<file path="config.mk">
export PLATFORM = asap7
export DESIGN_NAME = mtimer_wb
export DESIGN_NICKNAME = d
export VERILOG_FILES = /design/src/rtl/mtimer_wb.sv
export SDC_FILE = /design/constraint.sdc
export NUM_CORES = 1
export LEC_CHECK = 0
export BUFFER_PORTS_ARGS = -buffer_cell BUFx2_ASAP7_75t_R
export CAP_MARGIN = 20
export CORE_MARGIN = 1
export CORE_UTILIZATION = 55
export CORNER = BC
export DETAILED_ROUTE_END_ITERATION = 10
export PLACE_DENSITY_LB_ADDON = 0.15
export SYNTH_ARGS = -nofsm -noshare
export SYNTH_HDL_FRONTEND = slang
export SYNTH_SLANG_ARGS = --single-unit
</file>
<file path="constraint.sdc">
# times in ps, capacitances in fF
create_clock -name clk -period 460 [get_ports clk]
set_input_delay 115 -clock clk [delete_from_list [all_inputs] [get_ports clk]]
set_output_delay 115 -clock clk [all_outputs]
set_load 1 [all_outputs]
</file>
<file path="src/rtl/mtimer_wb.sv">
// Machine timer with a Wishbone classic slave port.
// Holds the 64-bit mtime counter and the 64-bit mtimecmp compare value.
// time_int is high while mtime >= mtimecmp. Writing either mtimecmp half
// produces a one-cycle clear_mip pulse, so the downstream CSR block can drop
// its pending bit.
module mtimer_wb #(
  parameter logic [31:0] BASE_MTIME    = 32'h0200_BFF8,
  parameter logic [31:0] BASE_MTIMECMP = 32'h0200_4000,
  parameter int unsigned TICK_DIV      = 1
) (
  input  logic        clk,
  input  logic        rst,
  input  logic        wb_cyc_i,
  input  logic        wb_stb_i,
  input  logic        wb_we_i,
  input  logic [31:0] wb_adr_i,
  input  logic [31:0] wb_dat_i,
  input  logic [3:0]  wb_sel_i,
  output logic [31:0] wb_dat_o,
  output logic        wb_ack_o,
  output logic        time_int,
  output logic        clear_mip
);

  typedef enum logic {IDLE, ACK} state_t;

  // Word addresses of the four mapped registers. The high halves sit at +4.
  localparam logic [31:0] MTIME_HI_ADDR    = BASE_MTIME + 32'd4;
  localparam logic [31:0] MTIMECMP_HI_ADDR = BASE_MTIMECMP + 32'd4;
  localparam logic [29:0] MTIME_LO_WORD    = BASE_MTIME[31:2];
  localparam logic [29:0] MTIME_HI_WORD    = MTIME_HI_ADDR[31:2];
  localparam logic [29:0] MTIMECMP_LO_WORD = BASE_MTIMECMP[31:2];
  localparam logic [29:0] MTIMECMP_HI_WORD = MTIMECMP_HI_ADDR[31:2];

  // Last prescaler count before an mtime increment.
  localparam logic [15:0] PRE_MAX = 16'(TICK_DIV - 1);

  state_t      state_reg;
  logic [63:0] mtime_reg;
  logic [63:0] mtime_next;
  logic [63:0] mtimecmp_reg;
  logic [15:0] prescaler_reg;
  logic [15:0] prescaler_next;
  logic        tick;

  logic [29:0] word_addr;
  logic        hit_mtime_lo;
  logic        hit_mtime_hi;
  logic        hit_cmp_lo;
  logic        hit_cmp_hi;
  logic        req;
  logic        wr;
  logic [31:0] lane_mask;
  logic [31:0] rd_data;

  // A strobe is only taken in IDLE, so the ACK cycle ignores the bus.
  assign req = wb_cyc_i & wb_stb_i & (state_reg == IDLE);
  assign wr  = req & wb_we_i;

  assign word_addr    = wb_adr_i[31:2];
  assign hit_mtime_lo = (word_addr == MTIME_LO_WORD);
  assign hit_mtime_hi = (word_addr == MTIME_HI_WORD);
  assign hit_cmp_lo   = (word_addr == MTIMECMP_LO_WORD);
  assign hit_cmp_hi   = (word_addr == MTIMECMP_HI_WORD);

  // Expand each byte-lane select into an 8-bit mask for read-modify-write.
  generate
    for (genvar gi = 0; gi < 4; gi++) begin : g_lane
      assign lane_mask[8*gi +: 8] = {8{wb_sel_i[gi]}};
    end
  endgenerate

  // Merge the write data into an old word on the selected byte lanes only.
  function automatic logic [31:0] merge_word(input logic [31:0] old_word,
                                             input logic [31:0] new_word,
                                             input logic [31:0] mask);
    merge_word = (old_word & ~mask) | (new_word & mask);
  endfunction

  assign tick = (prescaler_reg == PRE_MAX);

  // Pre-write value of the addressed word; unmapped addresses read as zero.
  always_comb begin
    rd_data = 32'd0;
    if (hit_mtime_lo)      rd_data = mtime_reg[31:0];
    else if (hit_mtime_hi) rd_data = mtime_reg[63:32];
    else if (hit_cmp_lo)   rd_data = mtimecmp_reg[31:0];
    else if (hit_cmp_hi)   rd_data = mtimecmp_reg[63:32];
  end

  // Next mtime: a bus write to either half replaces this cycle's increment.
  always_comb begin
    prescaler_next = tick ? 16'd0 : prescaler_reg + 16'd1;
    mtime_next     = tick ? mtime_reg + 64'd1 : mtime_reg;
    if (wr && hit_mtime_lo) begin
      mtime_next = {mtime_reg[63:32], merge_word(mtime_reg[31:0], wb_dat_i, lane_mask)};
    end else if (wr && hit_mtime_hi) begin
      mtime_next = {merge_word(mtime_reg[63:32], wb_dat_i, lane_mask), mtime_reg[31:0]};
    end
  end

  // Free-running prescaler and mtime counter.
  always_ff @(posedge clk) begin
    if (rst) begin
      prescaler_reg <= 16'd0;
      mtime_reg     <= 64'd0;
    end else begin
      prescaler_reg <= prescaler_next;
      mtime_reg     <= mtime_next;
    end
  end

  // Bus FSM: accept in IDLE, acknowledge for one cycle, then return to IDLE.
  always_ff @(posedge clk) begin
    if (rst) begin
      state_reg    <= IDLE;
      wb_ack_o     <= 1'b0;
      wb_dat_o     <= 32'd0;
      clear_mip    <= 1'b0;
      mtimecmp_reg <= '1;
    end else begin
      clear_mip <= 1'b0;
      case (state_reg)
        IDLE: begin
          wb_ack_o <= 1'b0;
          if (req) begin
            wb_dat_o  <= rd_data;
            wb_ack_o  <= 1'b1;
            state_reg <= ACK;
            if (wb_we_i && hit_cmp_lo) begin
              mtimecmp_reg[31:0] <= merge_word(mtimecmp_reg[31:0], wb_dat_i, lane_mask);
              clear_mip          <= (wb_sel_i != 4'd0);
            end else if (wb_we_i && hit_cmp_hi) begin
              mtimecmp_reg[63:32] <= merge_word(mtimecmp_reg[63:32], wb_dat_i, lane_mask);
              clear_mip           <= (wb_sel_i != 4'd0);
            end
          end
        end
        ACK: begin
          wb_ack_o  <= 1'b0;
          state_reg <= IDLE;
        end
        default: begin
          wb_ack_o  <= 1'b0;
          state_reg <= IDLE;
        end
      endcase
    end
  end

  assign time_int = (mtime_reg >= mtimecmp_reg);

endmodule

</file>
<file path="asap7_excerpts/config.mk">
# From asap7/config.mk (excerpt)
# The design's config.mk overrides what is set with ?=.
export DONT_USE_CELLS          = *x1p*_ASAP7* *xp*_ASAP7*
export DONT_USE_CELLS          += SDF* ICG*
export MIN_ROUTING_LAYER       ?= M2
export MIN_CLK_ROUTING_LAYER   ?= M4
export MAX_ROUTING_LAYER       ?= M7
</file>
<file path="asap7_excerpts/tech.lef">
# From asap7/lef/asap7_tech_1x_201209.lef (excerpt)
LAYER M2
  TYPE ROUTING ;
  DIRECTION HORIZONTAL ;
  WIDTH 0.018 ;
  PITCH 0.045 0.036 ;
END M2
LAYER M3
  TYPE ROUTING ;
  DIRECTION VERTICAL ;
  PITCH 0.036 ;
  WIDTH 0.018 ;
END M3
LAYER M4
  TYPE ROUTING ;
  DIRECTION HORIZONTAL ;
  PITCH 0.048 ;
  WIDTH 0.024 ;
END M4
LAYER M5
  TYPE ROUTING ;
  DIRECTION VERTICAL ;
  PITCH 0.048 ;
  WIDTH 0.024 ;
END M5
LAYER M6
  TYPE ROUTING ;
  DIRECTION HORIZONTAL ;
  PITCH 0.064 ;
  WIDTH 0.032 ;
END M6
LAYER M7
  TYPE ROUTING ;
  DIRECTION VERTICAL ;
  PITCH 0.064 ;
  WIDTH 0.032 ;
  TYPE ROUTING ;
  DIRECTION VERTICAL ;
END M7
# From asap7/lef/asap7sc7p5t_28_R_1x_220121a.lef (excerpt)
SITE asap7sc7p5t
  CLASS CORE ;
  SIZE 0.054 BY 0.270 ;
END asap7sc7p5t
</file>
<file path="asap7_excerpts/setRC.tcl">
# From asap7/setRC.tcl (excerpt)
# kohm/um and fF/um, for estimates until the routed wires are extracted.
set_layer_rc -layer M2 -resistance 4.62311E-02 -capacitance 1.84542E-01
set_layer_rc -layer M3 -resistance 3.63251E-02 -capacitance 1.53955E-01
set_layer_rc -layer M4 -resistance 2.03083E-02 -capacitance 1.89434E-01
set_layer_rc -layer M5 -resistance 1.93005E-02 -capacitance 1.71593E-01
set_layer_rc -layer M6 -resistance 1.18619E-02 -capacitance 1.76146E-01
set_layer_rc -layer M7 -resistance 1.25311E-02 -capacitance 1.47030E-01
set_wire_rc -signal -resistance 3.23151E-02 -capacitance 1.73323E-01
set_wire_rc -clock -resistance 5.13971E-02 -capacitance 1.44549E-01
</file>
<file path="asap7_excerpts/cells.lib">
/* Parts of the Liberty data used for synthesis and timing (excerpt, values as in the source). It
   holds, for a selection of cell families, the type with the most instances after synthesis of the
   first run. Some cells of the worst setup path after synthesis of the first run are included.
   Delay tables are given for some arcs of that path, cut to the rows and columns near its slews and
   loads. Of an arc's conditions, only those that set its delay on the path are kept. The other
   tables are samples, cut to their first index points. All files have the units and conditions of
   the first. Other cells, attributes and tables are omitted. */
/* asap7/lib/NLDM/asap7sc7p5t_AO_RVT_FF_nldm_211120.lib.gz */
library (asap7sc7p5t_AO_RVT_FF_nldm_211120) {
  delay_model : table_lookup;
  capacitive_load_unit (1,ff);
  leakage_power_unit : "1pW";
  time_unit : "1ps";
  voltage_unit : "1V";
  input_threshold_pct_fall : 50;
  input_threshold_pct_rise : 50;
  nom_temperature : 0;
  nom_voltage : 0.77;
  output_threshold_pct_fall : 50;
  output_threshold_pct_rise : 50;
  slew_lower_threshold_pct_fall : 10;
  slew_lower_threshold_pct_rise : 10;
  slew_upper_threshold_pct_fall : 90;
  slew_upper_threshold_pct_rise : 90;
  operating_conditions (PVT_0P77V_0C) {
    process : 1;
    temperature : 0;
    voltage : 0.77;
  }
  lu_table_template (delay_template_7x7_x1) {
    variable_1 : input_net_transition;
    variable_2 : total_output_net_capacitance;
  }
  power_lut_template (power_template_7x7_x1) {
    variable_1 : input_transition_time;
    variable_2 : total_output_net_capacitance;
  }
  cell (AO21x1_ASAP7_75t_R) {
    area : 0.08748;
    leakage_power () {
      value : 82.0151;
    }
    pin (Y) {
      direction : output;
      function : "(A1 * A2) + (B)";
      internal_power () {
        related_pin : "B";
        when : "(!A1 * !A2)";
        rise_power (power_template_7x7_x1) {
          index_1 ("5, 10, 20");
          index_2 ("0.72, 1.44");
          values ( \
            "0.124563, 0.130423", \
            "0.118582, 0.123404", \
            "0.11508, 0.119451" \
          );
        }
      }
    }
    pin (A1) {
      direction : input;
      capacitance : 0.620008;
    }
    pin (A2) {
      direction : input;
      capacitance : 0.634173;
    }
    pin (B) {
      direction : input;
      capacitance : 0.634463;
    }
  }
  cell (AO221x1_ASAP7_75t_R) {
    area : 0.1458;
    pin (Y) {
      direction : output;
      function : "(A1 * A2) + (B1 * B2) + (C)";
      timing () {
        related_pin : "C";
        timing_sense : positive_unate;
        timing_type : combinational;
        when : "(A1 * !A2 * B1 * !B2)";
        cell_fall (delay_template_7x7_x1) {
          index_1 ("20, 40");
          index_2 ("0.72, 1.44");
          values ( \
            "24.3661, 26.9338", \
            "28.2095, 30.8302" \
          );
        }
      }
    }
    pin (A1) {
      direction : input;
      capacitance : 0.524398;
    }
    pin (A2) {
      direction : input;
      capacitance : 0.490212;
    }
    pin (B1) {
      direction : input;
      capacitance : 0.570435;
    }
    pin (B2) {
      direction : input;
      capacitance : 0.537586;
    }
    pin (C) {
      direction : input;
      capacitance : 0.534412;
    }
  }
}
/* asap7/lib/NLDM/asap7sc7p5t_INVBUF_RVT_FF_nldm_220122.lib.gz */
library (asap7sc7p5t_INVBUF_RVT_FF_nldm_211120) {
  lu_table_template (delay_template_7x7_x1) {
    variable_1 : input_net_transition;
    variable_2 : total_output_net_capacitance;
  }
  cell (BUFx2_ASAP7_75t_R) {
    area : 0.0729;
    leakage_power () {
      value : 86.9786;
    }
    pin (Y) {
      direction : output;
      function : "A";
      timing () {
        related_pin : "A";
        timing_sense : positive_unate;
        timing_type : combinational;
        cell_fall (delay_template_7x7_x1) {
          index_1 ("5, 10");
          index_2 ("5.76, 11.52, 23.04");
          values ( \
            "19.421, 26.363, 39.8217", \
            "21.0313, 27.9712, 41.4448" \
          );
        }
      }
    }
    pin (A) {
      direction : input;
      capacitance : 0.577042;
    }
  }
  cell (INVx1_ASAP7_75t_R) {
    area : 0.04374;
    leakage_power () {
      value : 32.6162;
    }
    pin (Y) {
      direction : output;
      function : "!A";
    }
    pin (A) {
      direction : input;
      capacitance : 0.683716;
    }
  }
}
/* asap7/lib/NLDM/asap7sc7p5t_OA_RVT_FF_nldm_211120.lib.gz */
library (asap7sc7p5t_OA_RVT_FF_nldm_211120) {
  lu_table_template (delay_template_7x7_x1) {
    variable_1 : input_net_transition;
    variable_2 : total_output_net_capacitance;
  }
  cell (OA211x2_ASAP7_75t_R) {
    area : 0.11664;
    pin (Y) {
      direction : output;
      function : "(A1 * B * C) + (A2 * B * C)";
      timing () {
        related_pin : "B";
        timing_sense : positive_unate;
        timing_type : combinational;
        when : "(A1 * A2 * C)";
        cell_fall (delay_template_7x7_x1) {
          index_1 ("5, 10");
          index_2 ("1.44, 2.88, 5.76");
          values ( \
            "25.5709, 28.4498, 33.0229", \
            "27.1545, 30.0301, 34.6137" \
          );
        }
      }
    }
    pin (A1) {
      direction : input;
      capacitance : 0.541166;
    }
    pin (A2) {
      direction : input;
      capacitance : 0.570419;
    }
    pin (B) {
      direction : input;
      capacitance : 0.437017;
    }
    pin (C) {
      direction : input;
      capacitance : 0.447261;
    }
  }
}
/* asap7/lib/NLDM/asap7sc7p5t_SIMPLE_RVT_FF_nldm_211120.lib.gz */
library (asap7sc7p5t_SIMPLE_RVT_FF_nldm_250407) {
  lu_table_template (delay_template_7x7) {
    variable_1 : input_net_transition;
    variable_2 : total_output_net_capacitance;
  }
  cell (AND2x2_ASAP7_75t_R) {
    area : 0.08748;
    pin (Y) {
      direction : output;
      function : "(A * B)";
      timing () {
        related_pin : "B";
        timing_sense : positive_unate;
        timing_type : combinational;
        cell_fall (delay_template_7x7) {
          index_1 ("20, 40");
          index_2 ("1.44, 2.88, 5.76, 11.52");
          values ( \
            "18.7696, 20.9977, 24.8384, 31.8057", \
            "23.5796, 25.9486, 29.8863, 36.932" \
          );
        }
      }
    }
    pin (A) {
      direction : input;
      capacitance : 0.565527;
    }
    pin (B) {
      direction : input;
      capacitance : 0.577011;
    }
  }
  cell (OR4x1_ASAP7_75t_R) {
    area : 0.10206;
    pin (Y) {
      direction : output;
      function : "(A) + (B) + (C) + (D)";
      timing () {
        related_pin : "C";
        timing_sense : positive_unate;
        timing_type : combinational;
        cell_fall (delay_template_7x7) {
          index_1 ("10, 20");
          index_2 ("1.44, 2.88, 5.76, 11.52");
          values ( \
            "28.7735, 33.4832, 41.4054, 55.5268", \
            "30.5369, 35.2469, 43.1719, 57.2928" \
          );
        }
      }
    }
    pin (A) {
      direction : input;
      capacitance : 0.65693;
    }
    pin (B) {
      direction : input;
      capacitance : 0.613645;
    }
    pin (C) {
      direction : input;
      capacitance : 0.612334;
    }
    pin (D) {
      direction : input;
      capacitance : 0.630443;
    }
  }
}
/* asap7/lib/NLDM/asap7sc7p5t_SEQ_RVT_FF_nldm_220123.lib */
library (asap7sc7p5t_SEQ_RVT_FF_nldm_220123) {
  power_lut_template (passive_power_template_7x1) {
    variable_1 : input_transition_time;
  }
  cell (DFFHQNx1_ASAP7_75t_R) {
    area : 0.2916;
    leakage_power () {
      value : 150.698;
    }
    pin (QN) {
      direction : output;
      function : "IQN";
    }
    pin (CLK) {
      direction : input;
      capacitance : 0.52201;
      internal_power () {
        when : "(!D * !QN)";
        fall_power (passive_power_template_7x1) {
          index_1 ("5, 10, 20");
          values ( \
            "0.729938, 0.724046, 0.718802" \
          );
        }
      }
    }
    pin (D) {
      direction : input;
      capacitance : 0.62135;
    }
    ff (IQN,IQNN) {
      clocked_on : "CLK";
      next_state : "!D";
    }
  }
}
</file>
After elaboration in Yosys (flattened, before gate mapping) --
Cells that the tools add are included. Widths: inputs -> output; s select.
Operators by class: reduce and logical (&&, ||, !) cells 15, multiplexer cells 11, $add $sub $neg 2, divide/modulo/power cells 0, $lt $le $gt $ge 1, eq/ne operators 5, multipliers 0, shift-type cells 0, bitwise gates (word level) 17
Operator list (number):
- $and 32x32->32 | 5
- $mux 32 | 5
- $mux 64 | 2
- $or 32x32->32 | 4
- $eq 30x24->1 const B | 4
- $add 64x1->64 const B | 1
- $ge 64x64->1 | 1
- $not 32->32 | 1
- $add 16x1->16 const B | 1
- $logic_not 16->1 | 1
- $reduce_and 2->1 | 3
- $logic_and 1x1->1 | 4
- $not 1->1 | 4
- $reduce_and 4->1 | 1
- $reduce_bool 2->1 | 2
- $reduce_bool 4->1 | 1
- $and 1x1->1 | 3
- $mux 1 | 3
- $reduce_and 3->1 | 1
- $reduce_or 3->1 | 1
- $ne 2x2->1 const B | 1
- $pmux 1 s2 | 1
- $reduce_or 2->1 | 1
Word-level totals: bits in latches 0, flip-flop bits (word level) 178, memories 0, memory bits (read-only) 0, output and inout bits 35, memory bits (writable) 0

Longest topological paths before layout --
Gate-level depths: netlist of the first run.
depth in word-level cells 6, gate-level depth with buffers 12, mapped depth without buffers 8

Worst setup path after synthesis of the first run --
Ideal clock, no wire load.
path type input to register, from in wb_adr_i[19], to reg mtime_reg[56], slack 87.7 ps, stages on the path 10, buffers on the path 2, arrival time 362.2 ps, path through OR4x1 > OR5x1 > OR2x2 > BUFx2 > OR4x1 > AND2x2 > AO21x1 > BUFx2 > AO221x1 > OA211x2
Between the ends: longest elaborated chain between the ends 4
Ends and longest elaborated chain:
- start, declared | line 16 | input logic [31:0] wb_adr_i,
- $eq 30x24->1 (on tied branches) | line 62, 61
- $logic_and 1x1->1 (on tied branches) | line 97, 95
- $reduce_bool 2->1 (no source line) or $not 1->1 (tied branches)
- $reduce_and 2->1 (no source line)
- end signal, assigned | line 109 | mtime_reg <= mtime_next;
- end, declared | line 39 | logic [63:0] mtime_reg;
Several ways; a longest one is shown, not always the timed one. The select of a mux whose other input is x is not followed. A chain may end at the register's enable or synchronous reset.

Final worst setup path of the first run --
from reg mtime_reg[31], to out time_int
Between the ends: longest elaborated chain between the ends 1
Ends and longest elaborated chain:
- $ge 64x64->1 | line 151 | assign time_int = (mtime_reg >= mtimecmp_reg);
- end, declared | line 21 | output logic time_int,
No other way between the ends.

The excerpt's cells in the synthesized netlist of the first run --
Instances and area:
- DFFHQNx1 | number 178, total area 51.905 µm²
- AO21x1 | number 151, total area 13.209 µm²
- INVx1 | number 139, total area 6.080 µm²
- BUFx2 | number 114, total area 8.311 µm²
- OA211x2 | number 70, total area 8.165 µm²
- AND2x2 | number 52, total area 4.549 µm²
- OR4x1 | number 34, total area 3.470 µm²
- AO221x1 | number 14, total area 2.041 µm²
- other types (32) | number 693, total area 77.332 µm²
- all cells | number 1445, total area 175.062 µm²

Cell delays on the worst setup path before layout of the first run --
Ideal clock, no wire load.
Launch: path type input to register, arrival at the input port 115.0 ps
Arc by arc:
- OR4x1 | pins D to Y, edges fall to fall, input slew 0.0 ps, load capacitance 0.56 fF, cell delay 24.0 ps, arrival at the output 139.0 ps
- OR5x1 | pins E to Y, edges fall to fall, input slew 9.1 ps, load capacitance 1.67 fF, cell delay 36.2 ps, arrival at the output 175.2 ps
- OR2x2 | pins B to Y, edges fall to fall, input slew 16.5 ps, load capacitance 0.58 fF, cell delay 18.2 ps, arrival at the output 193.5 ps
- BUFx2 | pins A to Y, edges fall to fall, input slew 6.0 ps, load capacitance 5.96 fF, cell delay 20.0 ps, arrival at the output 213.4 ps
- OR4x1 | pins C to Y, edges fall to fall, input slew 17.7 ps, load capacitance 3.88 fF, cell delay 37.6 ps, arrival at the output 251.0 ps
- AND2x2 | pins B to Y, edges fall to fall, input slew 25.6 ps, load capacitance 4.35 fF, cell delay 24.4 ps, arrival at the output 275.4 ps
- AO21x1 | pins B to Y, edges fall to fall, input slew 14.4 ps, load capacitance 0.58 fF, cell delay 16.6 ps, arrival at the output 292.0 ps
- BUFx2 | pins A to Y, edges fall to fall, input slew 6.9 ps, load capacitance 7.33 fF, cell delay 21.9 ps, arrival at the output 313.9 ps
- AO221x1 | pins C to Y, edges fall to fall, input slew 21.1 ps, load capacitance 0.43 fF, cell delay 23.5 ps, arrival at the output 337.5 ps
- OA211x2 | pins B to Y, edges fall to fall, input slew 7.5 ps, load capacitance 0.62 fF, cell delay 24.7 ps, arrival at the output 362.2 ps
At the end point: arrival time 362.2 ps, required time 449.9 ps, slack 87.7 ps

==> qor.yml, run 1 <==
sta:
  timing.final.ws_setup_ps: 27.1
  grt_setup_unrepaired: "no"
  setup_total_negative_slack_ps: 0
  fmax_mhz: 2310
  final.min_clock_period_ps: 433
  final_period_util_pct: 94.1
  final-setup-viol-count: 0
  relSlewSlack_pct: 41.3
  tightest_slew_ps: 188
  timing.final.max_slew_violations: 0
  report.final.hold_viol_count: 0
  final.setup_skew_ps: 5.75
critical_path:
  cpLargestDelayFamily: "compound AO/OA/AOI/OAI gates"
  worst-endpoint-arrival_ps: 318
  cp-end-kind: "output pin"
  reg2reg_setup_slack_ps: 108
  timing.critical_path.buf_inv: 1
  crit_top_cell: "OA211x2"
  launching_element_type_of_the_critical_path: "flip-flop"
  worstSetupPathDepth: 9
  cp_max_fo: 7
  cp_data_required_time_ps: 345
  setup.worst_path.class: "flip-flop to output pin"
  crit_path_top_delay_cell: "DFFHQNx1"
  reg2regPathDepth: 8
  crit-reg2reg-launch: "mtime_reg[0]$_SDFFE_PP0P_"
  cp_cell_sequence: "XNOR2x2 -> OA211x2 -> OA211x2 -> AND4x1 -> OA211x2 -> OAI21x1 -> AOI21x1 -> OR4x1 -> BUFx2"
  reg2reg_to: "mtime_reg[61]$_SDFFE_PP0P_"
  critical_path.max_stage_delay_ps: 60
die:
  die_w_um: 19.8
  floorplan.initialDensity_pct: 56.1
  rows: 65
  fp.dieH_um: 19.8
  core_sq_um: 312
  ioPinCount: 108
  die_area_sq_um: 394
cells_and_area:
  syn_to_final_growth_pct: 6.28
  post-route-cell-area_sq_um: 186
  layout_commonest_cell: "DFFHQNx1"
  final_layout_size_suffix_gt1_share_pct: 36.8
  antenna_cells: 0
  layout_common_cells: "DFFHQNx1, AO21x1, INVx1"
  finish.net_count: 1550
  post_layout_nonfiller_instances: 1620
min_path:
  kind_of_path_behind_the_tightest_hold_check: "flip-flop to flip-flop"
  min_from: "wb_dat_o[15]$_SDFFE_PP0P_"
  whs_path_depth: 1
  hold-path-endpoint: "wb_dat_o[15]$_SDFFE_PP0P_"
clocking:
  cts-root-to-sink-buffers: 2
  cts_repair_resize_count: 0
  cts.repair_timing.setup_buffer_count: 0
  clkTransAtPathRegs_ps: 16
  clock_sinks: 178
  htree_num_levels: 4
  cts_root_buf: "BUFx4"
  cts.hold.buffers_added: 0
  cts_tree: "done"
  numCtsBuffers: 17
  insertion_delay_ps: 67
placement:
  place_hpwl_um: 3230
  dpl_cell_area_sq_um: 180
  pre_cts_ws_ps: 41.3
  placement.io_buffers: 105
  place.gp.congestion: 0.626
  dp.cells: 1588
route:
  drc: 0
  dr.pass1.iters: 4
  drt-vias-per-instance: 8.62
  drtAntennaViolNets: 0
  sum_of_routed_wire_segments_on_m2_um: 1560
  wl_m4_um: 480
  initialDrtViolationCount: 443
  wirelength_um: 4420
  m3RoutedLength_um: 2200
  dr_total_vias: 14000
  detail_route.wl_per_cell_um: 2.73
pwr:
  power_per_cell_area_nw_per_um2: 6600
  power_mw: 1.23
  vdd_drop_max_v: 0.00316
  power.leakage_nw: 127
yosys:
  syn-num-nets: 1518
  post_synth_fa_ha_maj_area_fraction_pct: 1.50
  syn-cell-area_sq_um: 175
  share_of_synthesized_registers_carrying_an_async_set_or_reset_pct: 0
  synth_seq_area_share_pct: 29.6
  synth_top_flop_cell: "DFFHQNx1"
  synth-xor-area-share_pct: 3.76
  ys_ff_latch: 178
  area_fraction_in_compound_gates_after_synthesis_pct: 32.7
  synth_cells: 1445
  synthSimpleGateAreaFrac_pct: 23.5
  synth_comb_area_leader: "compound AO/OA/AOI/OAI gates"
  syn_avg_cell_area_sq_um: 0.121
  netlist-cell-type-count: 40
  synthesis.yosys.warnings: 1
global_route:
  wire_length_of_the_first_global_routing_pass_um: 6630
  grt.overflow.total: 0
  grt_pass1_vias: 12300
  pin_count_of_the_biggest_net_entering_global_routing: 97
  grt_use_total_pct: 13.5
run_status:
  run_status: "complete, no violations"
flow_run:
  maxCapViolCount: 0
## worst register-to-register path: stages (launching register included)
cell and delay [ps]:
DFFHQNx1 60, OR4x1 53, OR4x1 40, OR3x1 45, OR3x1 50, OR5x1 43
AOI21x1 11, AO221x1 21, OA211x2 19
## cells by family (layout without fill, tap and decap cells)
| logic type | count (synthesis) | count (layout) |
|---|---|---|
| AOI/OAI and AO/OA | 491 | 491 |
| xor gates and xnor gates | 41 | 41 |
| adders and majority gates | 20 | 20 |
| buffers and inverters | 263 | 308 |
| DFF | 178 | 178 |
| and+or+nand+nor | 452 | 452 |
## metal layers
metal / part of all wire, % / vias up / GRT usage [%]
M2: 35 / 7539 / 30.1
M6: 0 / 0 / 0
M3: 50 / 1049 / 28.0
M1: - / 5221 / -
M7: 0 / - / 0
M5: 4.0 / 0 / 4.12
M4: 11 / 148 / 3.31
## final cells by class
| cell class | instances | area, sq um |
|---|---|---|
| sequential | 178 | 51.9 |
| fill | 1740 | 126 |
| timing repair buffer | 137 | 10.6 |
| clock buffer | 20 | 4.16 |
| tap | 130 | 3.79 |
| inverter | 139 | 6.09 |
| clock inverter | 12 | 2.00 |
| multi-input combinational | 1004 | 108 |
## power by group
group	switching [mW]	total, mW	internal, mW
registers	0.00476	0.596	0.591
clock network	0.265	0.543	0.278
logic	0.0502	0.0898	0.0395
total	0.320	1.23	0.908
## Yosys cell counts (all sizes together) (26+ instances only)
| cell type | instances | area, sq um |
|---|---|---|
| INV | 139 | 6.08 |
| OAI22 | 41 | 5.98 |
| OR2 | 105 | 9.19 |
| AND3 | 27 | 2.36 |
| XNOR2 | 26 | 4.17 |
| OA211 | 70 | 8.16 |
| OA21 | 62 | 6.33 |
| BUF | 124 | 9.54 |
| OR4 | 34 | 3.47 |
| DFFHQN | 178 | 51.9 |
| AO21 | 151 | 13.2 |
| AO32 | 26 | 3.03 |
| NAND2 | 100 | 8.75 |
| OR3 | 64 | 5.60 |
| NOR2 | 36 | 3.15 |
| AND2 | 52 | 4.55 |
## how the worst max path moves through the flow
| stage | from | endpoint | slack, ps |
|---|---|---|---|
| 2_1_floorplan | wb_adr_i[19] | mtime_reg[56]$_SDFFE_PP0P_ | 88 |
| 3_3_place_gp | wb_adr_i[19] | mtime_reg[18]$_SDFFE_PP0P_ | 42 |
| 3_5_place_dp | wb_adr_i[19] | mtime_reg[18]$_SDFFE_PP0P_ | 41 |
| 4_1_cts | mtime_reg[31]$_SDFFE_PP0P_ | time_int | 29 |
| 5_1_grt | mtime_reg[31]$_SDFFE_PP0P_ | time_int | 22 |
| 6_report | mtime_reg[31]$_SDFFE_PP0P_ | time_int | 27 |
## metrics by stage
step / hold WS [ps] / utilization, %
6_report: 40.5 / 59.7
4_1_cts: 40.8 / 59.7
3_5_place_dp: 40.1 / 57.7
3_3_place_gp: 40.4 / 57.7
2_1_floorplan: 39.0 / -
5_1_grt: 41.7 / 59.7
(Power assumes the default switching activity.)
==> run 2, diff against run 1 <==
--- a/config.mk
+++ b/config.mk
@@ -11,6 +11,7 @@
 export CORE_UTILIZATION = 55
 export CORNER = BC
 export DETAILED_ROUTE_END_ITERATION = 10
+export MAX_ROUTING_LAYER = M5
 export PLACE_DENSITY_LB_ADDON = 0.15
 export SYNTH_ARGS = -nofsm -noshare
 export SYNTH_HDL_FRONTEND = slang
==> run 2 against run 1 <==
Compared with the run above: first-iteration DRC count fell by 7.0%; clock-buffer cell count is 1 higher; maximum frequency is essentially flat; non-clock buffer count stayed put; flip-flop and latch count did not move; largest power group unchanged; sequential share of layout area rose by 0.10 points; design area down 0.37%; critical path depth unchanged; critical path type unchanged; highest routed layer unchanged; final cell count is the same.
==> qor.yml, run 2 (synthesis results as in run 1) <==
run_status:
  run_status: "complete, no violations"
clocking:
  numCtsBuffers: 17
  htree_num_levels: 4
  cts-root-to-sink-buffers: 2
  cts_repair_resize_count: 0
  clkTransAtPathRegs_ps: 14
  clock_sinks: 178
  cts.repair_timing.setup_buffer_count: 0
  cts.hold.buffers_added: 0
  cts_root_buf: "BUFx4"
  insertion_delay_ps: 67
  cts_tree: "done"
critical_path:
  launching_element_type_of_the_critical_path: "flip-flop"
  critical_path.max_stage_delay_ps: 60
  reg2regPathDepth: 8
  cp_cell_sequence: "XNOR2x2 -> OA211x2 -> OA211x2 -> AND4x1 -> OA211x2 -> OAI21x1 -> AOI21x1 -> OR4x1 -> BUFx2"
  cp_max_fo: 7
  setup.worst_path.class: "flip-flop to output pin"
  worst-endpoint-arrival_ps: 318
  crit_top_cell: "OA211x2"
  crit_path_top_delay_cell: "DFFHQNx1"
  cp_data_required_time_ps: 345
  cp-end-kind: "output pin"
route:
  detail_route.wl_per_cell_um: 2.73
  drtAntennaViolNets: 0
  wirelength_um: 4430
  drc: 0
  dr.pass1.iters: 4
  drt-vias-per-instance: 8.59
  initialDrtViolationCount: 412
  dr_total_vias: 13900
global_route:
  wire_length_of_the_first_global_routing_pass_um: 6650
  pin_count_of_the_biggest_net_entering_global_routing: 97
  grt_use_total_pct: 17.6
  grt.overflow.total: 0
  grt_pass1_vias: 12400
pwr:
  netSwitchingFraction_pct: 25.3
  switchingPower_uw: 310
  clock_power_share_pct: 44.1
  power.leakage_nw: 127
  vdd_drop_max_v: 0.00316
  internal-power_uw: 915
  power_per_cell_area_nw_per_um2: 6610
  power.share.combinational_pct: 7.3
  power_mw: 1.23
  pwr-share-seq_pct: 48.6
sta:
  final.min_clock_period_ps: 433
  timing.final.max_slew_violations: 0
  final.setup_skew_ps: 5.21
  grt_setup_unrepaired: "no"
  setup_total_negative_slack_ps: 0
  fmax_mhz: 2310
  relSlewSlack_pct: 34.7
  final-setup-viol-count: 0
  report.final.hold_viol_count: 0
  tightest_slew_ps: 209
  final_period_util_pct: 94.2
  timing.hold.ws_ps: 40.2
min_path:
  kind_of_path_behind_the_tightest_hold_check: "flip-flop to flip-flop"
  whs_path_depth: 1
cells_and_area:
  post-route-cell-area_sq_um: 185
  syn_to_final_growth_pct: 5.89
  layout_commonest_cell: "DFFHQNx1"
  final_layout_size_suffix_gt1_share_pct: 36.8
  filler_cell_count_in_the_final_layout: 1735
  multi_input_comb_area_sq_um: 108
  layout_common_cells: "DFFHQNx1, AO21x1, INVx1"
  antenna_cells: 0
  finish.net_count: 1550
  layout.area.seq_sq_um: 51.9
die:
  ioPinCount: 108
  floorplan.initialDensity_pct: 56.1
  fp.dieH_um: 19.8
  die_area_sq_um: 394
  rows: 65
  core_sq_um: 312
  die_w_um: 19.8
placement:
  dpl_cell_area_sq_um: 180
  place.gp.congestion: 0.695
  placement.io_buffers: 105
  place_hpwl_um: 3220
flow_run:
  maxCapViolCount: 0
[run 2: cell count changes in the layout (fill, tap and decap cells not counted), sizes merged]
| cell | before | now |
|---|---|---|
| CKINVDC | 3 | 0 |
| INV | 148 | 150 |
| BUF | 157 | 158 |
[run 2: final cells by class]
class	count	share of cell area, %
clock buffer	21	2.34
sequential	178	28.0
timing repair buffer	137	5.70
clock inverter	11	0.606
tap	130	2.04
multi-input combinational	1004	58.0
inverter	139	3.29
[run 2: power groups by stage]
| stage | clock network [mW] | registers, mW | logic, mW |
|---|---|---|---|
| 2_1_floorplan | 0 | 0.614 | 0.0594 |
| 3_3_place_gp | 0 | 0.616 | 0.0894 |
| 3_5_place_dp | 0 | 0.616 | 0.0897 |
| 4_1_cts | 0.540 | 0.596 | 0.0899 |
| 5_1_grt | 0.556 | 0.596 | 0.0938 |
| 6_report | 0.540 | 0.596 | 0.0900 |
[run 2: worst paths after layout]
check,endpoint,slack [ps],startpoint
worst min-delay path,wb_dat_o[15]$_SDFFE_PP0P_,40,wb_dat_o[15]$_SDFFE_PP0P_
worst max-delay path,time_int,27,mtime_reg[31]$_SDFFE_PP0P_
worst max register to register,mtime_reg[61]$_SDFFE_PP0P_,109,mtime_reg[0]$_SDFFE_PP0P_
worst min register to register,wb_dat_o[15]$_SDFFE_PP0P_,40,wb_dat_o[15]$_SDFFE_PP0P_
[run 2: layer usage]
metal	vias to the layer above	wire length (um)	GRT usage (%)
M1	5221	-	-
M4	131	448	3.13
M7	-	0	-
M3	932	2250	28.6
M5	0	121	2.94
M2	7637	1600	30.6
M6	0	0	-
[run 2: critical path, delay by kind of cell, from the launching register on]
family          cells  cell delay, ps
compound gates      5             103
flops               1              60
simple gates        2              42
xor+xnor            1              30
buf+inv             1              15
[run 2: per-stage QoR]
step                      instances  util [%]  setup WS, ps
final                          1620      59.5          26.8
after global routing           1620      59.5          20.6
after CTS                      1620      59.5          29.1
after detailed placement       1588      57.7          41.4
after global placement         1588      57.7          42.0
after floorplan                1445         -          87.7
==> run 3, diff against run 2 <==
--- a/config.mk
+++ b/config.mk
@@ -13,6 +13,7 @@
 export DETAILED_ROUTE_END_ITERATION = 10
 export MAX_ROUTING_LAYER = M5
 export PLACE_DENSITY_LB_ADDON = 0.15
+export SETUP_SLACK_MARGIN = 40.0
 export SYNTH_ARGS = -nofsm -noshare
 export SYNTH_HDL_FRONTEND = slang
 export SYNTH_SLANG_ARGS = --single-unit
==> run 3 against run 2 <==
Compared with the run above: global-route usage is essentially flat; design area grew 0.42%; sequential power hardly changed; flip-flop and latch count is the same; maximum frequency is 4.5% higher; first-iteration DRC count grew 1.2%; clock skew decreased by 0.063 ps; combinational power barely moved; worst hold slack barely moved; power is essentially flat; die area did not move; largest cell class unchanged; largest power group unchanged.
==> qor.yml, run 3 (synthesis results as in run 1) <==
run_status:
  run_status: "complete, no violations"
route:
  initialDrtViolationCount: 417
  detail_route.wl_per_cell_um: 2.72
  drc: 0
  dr.pass1.iters: 4
  drt-vias-per-instance: 8.60
  wirelength_um: 4420
  drtAntennaViolNets: 0
  dr_total_vias: 14000
flow_run:
  maxCapViolCount: 0
pwr:
  power_per_cell_area_nw_per_um2: 6580
  vdd_drop_max_v: 0.00316
  clock_power_share_pct: 44.0
  power.share.combinational_pct: 7.3
  internal-power_uw: 915
  power.leakage_nw: 128
  power_mw: 1.23
  switchingPower_uw: 310
  netSwitchingFraction_pct: 25.3
  pwr-share-seq_pct: 48.6
critical_path:
  reg2reg_setup_slack_ps: 109
  reg2reg_to: "mtime_reg[61]$_SDFFE_PP0P_"
  reg2regPathDepth: 8
  crit_top_cell: "OA211x2"
  launching_element_type_of_the_critical_path: "flip-flop"
  crit_path_top_delay_cell: "DFFHQNx1"
  critical_path.max_stage_delay_ps: 44
  cp_cell_sequence: "XNOR2x2 -> OA211x2 -> OA211x2 -> AND4x1 -> OA211x2 -> OAI21x1 -> AOI21x1 -> OR4x1 -> BUFx2"
  cp_max_fo: 3
  crit-reg2reg-launch: "mtime_reg[0]$_SDFFE_PP0P_"
  worst-endpoint-arrival_ps: 300
  cp_data_required_time_ps: 345
  cp-end-kind: "output pin"
  setup.worst_path.class: "flip-flop to output pin"
  critPathLaunch: "mtimecmp_reg[30]$_SDFFE_PP1P_"
sta:
  grt_setup_unrepaired: "yes"
  timing.final.ws_setup_ps: 45.5
  timing.final.max_slew_violations: 0
  setup_total_negative_slack_ps: 0
  final-setup-viol-count: 0
  final_period_util_pct: 90.1
  tightest_slew_ps: 207
  fmax_mhz: 2410
  final.setup_skew_ps: 5.14
  timing.hold.ws_ps: 40.1
  report.final.hold_viol_count: 0
  final.min_clock_period_ps: 415
  relSlewSlack_pct: 35.2
clocking:
  numCtsBuffers: 17
  cts-root-to-sink-buffers: 2
  cts_root_buf: "BUFx4"
  htree_num_levels: 4
  clock_sinks: 178
  clkTransAtPathRegs_ps: 15
  cts.hold.buffers_added: 0
  insertion_delay_ps: 67
  cts_tree: "done"
die:
  ioPinCount: 108
  rows: 65
  die_area_sq_um: 394
  core_sq_um: 312
  fp.dieH_um: 19.8
  die_w_um: 19.8
  floorplan.initialDensity_pct: 56.1
cells_and_area:
  final_layout_size_suffix_gt1_share_pct: 37.9
  antenna_cells: 0
  syn_to_final_growth_pct: 6.34
  fin_util_pct: 59.7
  layout_common_cells: "DFFHQNx1, AO21x1, INVx1"
  layout_commonest_cell: "DFFHQNx1"
  post-route-cell-area_sq_um: 186
  filler_cell_count_in_the_final_layout: 1726
  finish.net_count: 1557
  post_layout_nonfiller_instances: 1627
global_route:
  grt_pass1_vias: 12400
  pin_count_of_the_biggest_net_entering_global_routing: 97
  grt.overflow.total: 0
  grt_use_total_pct: 17.6
  wire_length_of_the_first_global_routing_pass_um: 6670
placement:
  dp.cells: 1588
  place.gp.congestion: 0.695
  pre_cts_ws_ps: 41.4
  placement.io_buffers: 105
  dpl_cell_area_sq_um: 180
  place_hpwl_um: 3220
min_path:
  min_from: "wb_dat_o[15]$_SDFFE_PP0P_"
  kind_of_path_behind_the_tightest_hold_check: "flip-flop to flip-flop"
  whs_path_depth: 1
  hold-path-endpoint: "wb_dat_o[15]$_SDFFE_PP0P_"
run 3: metal layers:
layer / vias to the layer above / global-route usage [%] / wire [um]
M2: 7683 / 30.6 / 1600
M7: - / - / 0
M6: 0 / - / 0
M3: 952 / 28.7 / 2250
M1: 5235 / - / -
M5: 0 / 2.94 / 117
M4: 121 / 3.17 / 451
run 3: layout make-up:
| cell class | count | area [sq um] | area share (%) |
|---|---|---|---|
| Multi-Input combinational cell | 1004 | 108 | 57.8 |
| Inverter | 139 | 6.11 | 3.28 |
| Sequential cell | 178 | 52.1 | 28.0 |
| Clock inverter | 11 | 1.12 | 0.603 |
| Timing Repair Buffer | 144 | 11.2 | 6.01 |
| Tap cell | 130 | 3.79 | 2.04 |
| Clock buffer | 21 | 4.34 | 2.33 |
run 3: worst max-delay path: cells and delay by family (launching register included):
kind	cells	cell delay, ps
xor gates and xnor gates	1	27
AOI/OAI and AO/OA	5	105
DFF	1	44
and+or+nand+nor	2	42
buffers and inverters	1	15
run 3: repair_timing:
item | in CTS | in global routing
endpoints found under the setup margin | 1 | 1
hold endpoints to repair | 0 | 0
pin swaps | 0 | 0
gates cloned | 0 | 0
gates resized for setup | 4 | 8
setup buffers | 3 | 4
run 3: worst max-delay path by stage:
stage | endpoint | slack (ps) | cells past startpoint
2_1_floorplan | mtime_reg[56]$_SDFFE_PP0P_ | 88 | 10
3_3_place_gp | mtime_reg[18]$_SDFFE_PP0P_ | 42 | 9
3_5_place_dp | mtime_reg[18]$_SDFFE_PP0P_ | 41 | 9
4_1_cts | time_int | 40 | 9
5_1_grt | time_int | 39 | 9
6_report | time_int | 45 | 9
run 3: power groups by stage:
| stage | sequential, mW | clock [mW] | combinational [mW] |
|---|---|---|---|
| 6_report | 0.596 | 0.540 | 0.0900 |
| 5_1_grt | 0.596 | 0.556 | 0.0938 |
| 4_1_cts | 0.596 | 0.540 | 0.0899 |
| 3_5_place_dp | 0.616 | 0 | 0.0897 |
| 3_3_place_gp | 0.616 | 0 | 0.0894 |
| 2_1_floorplan | 0.614 | 0 | 0.0594 |
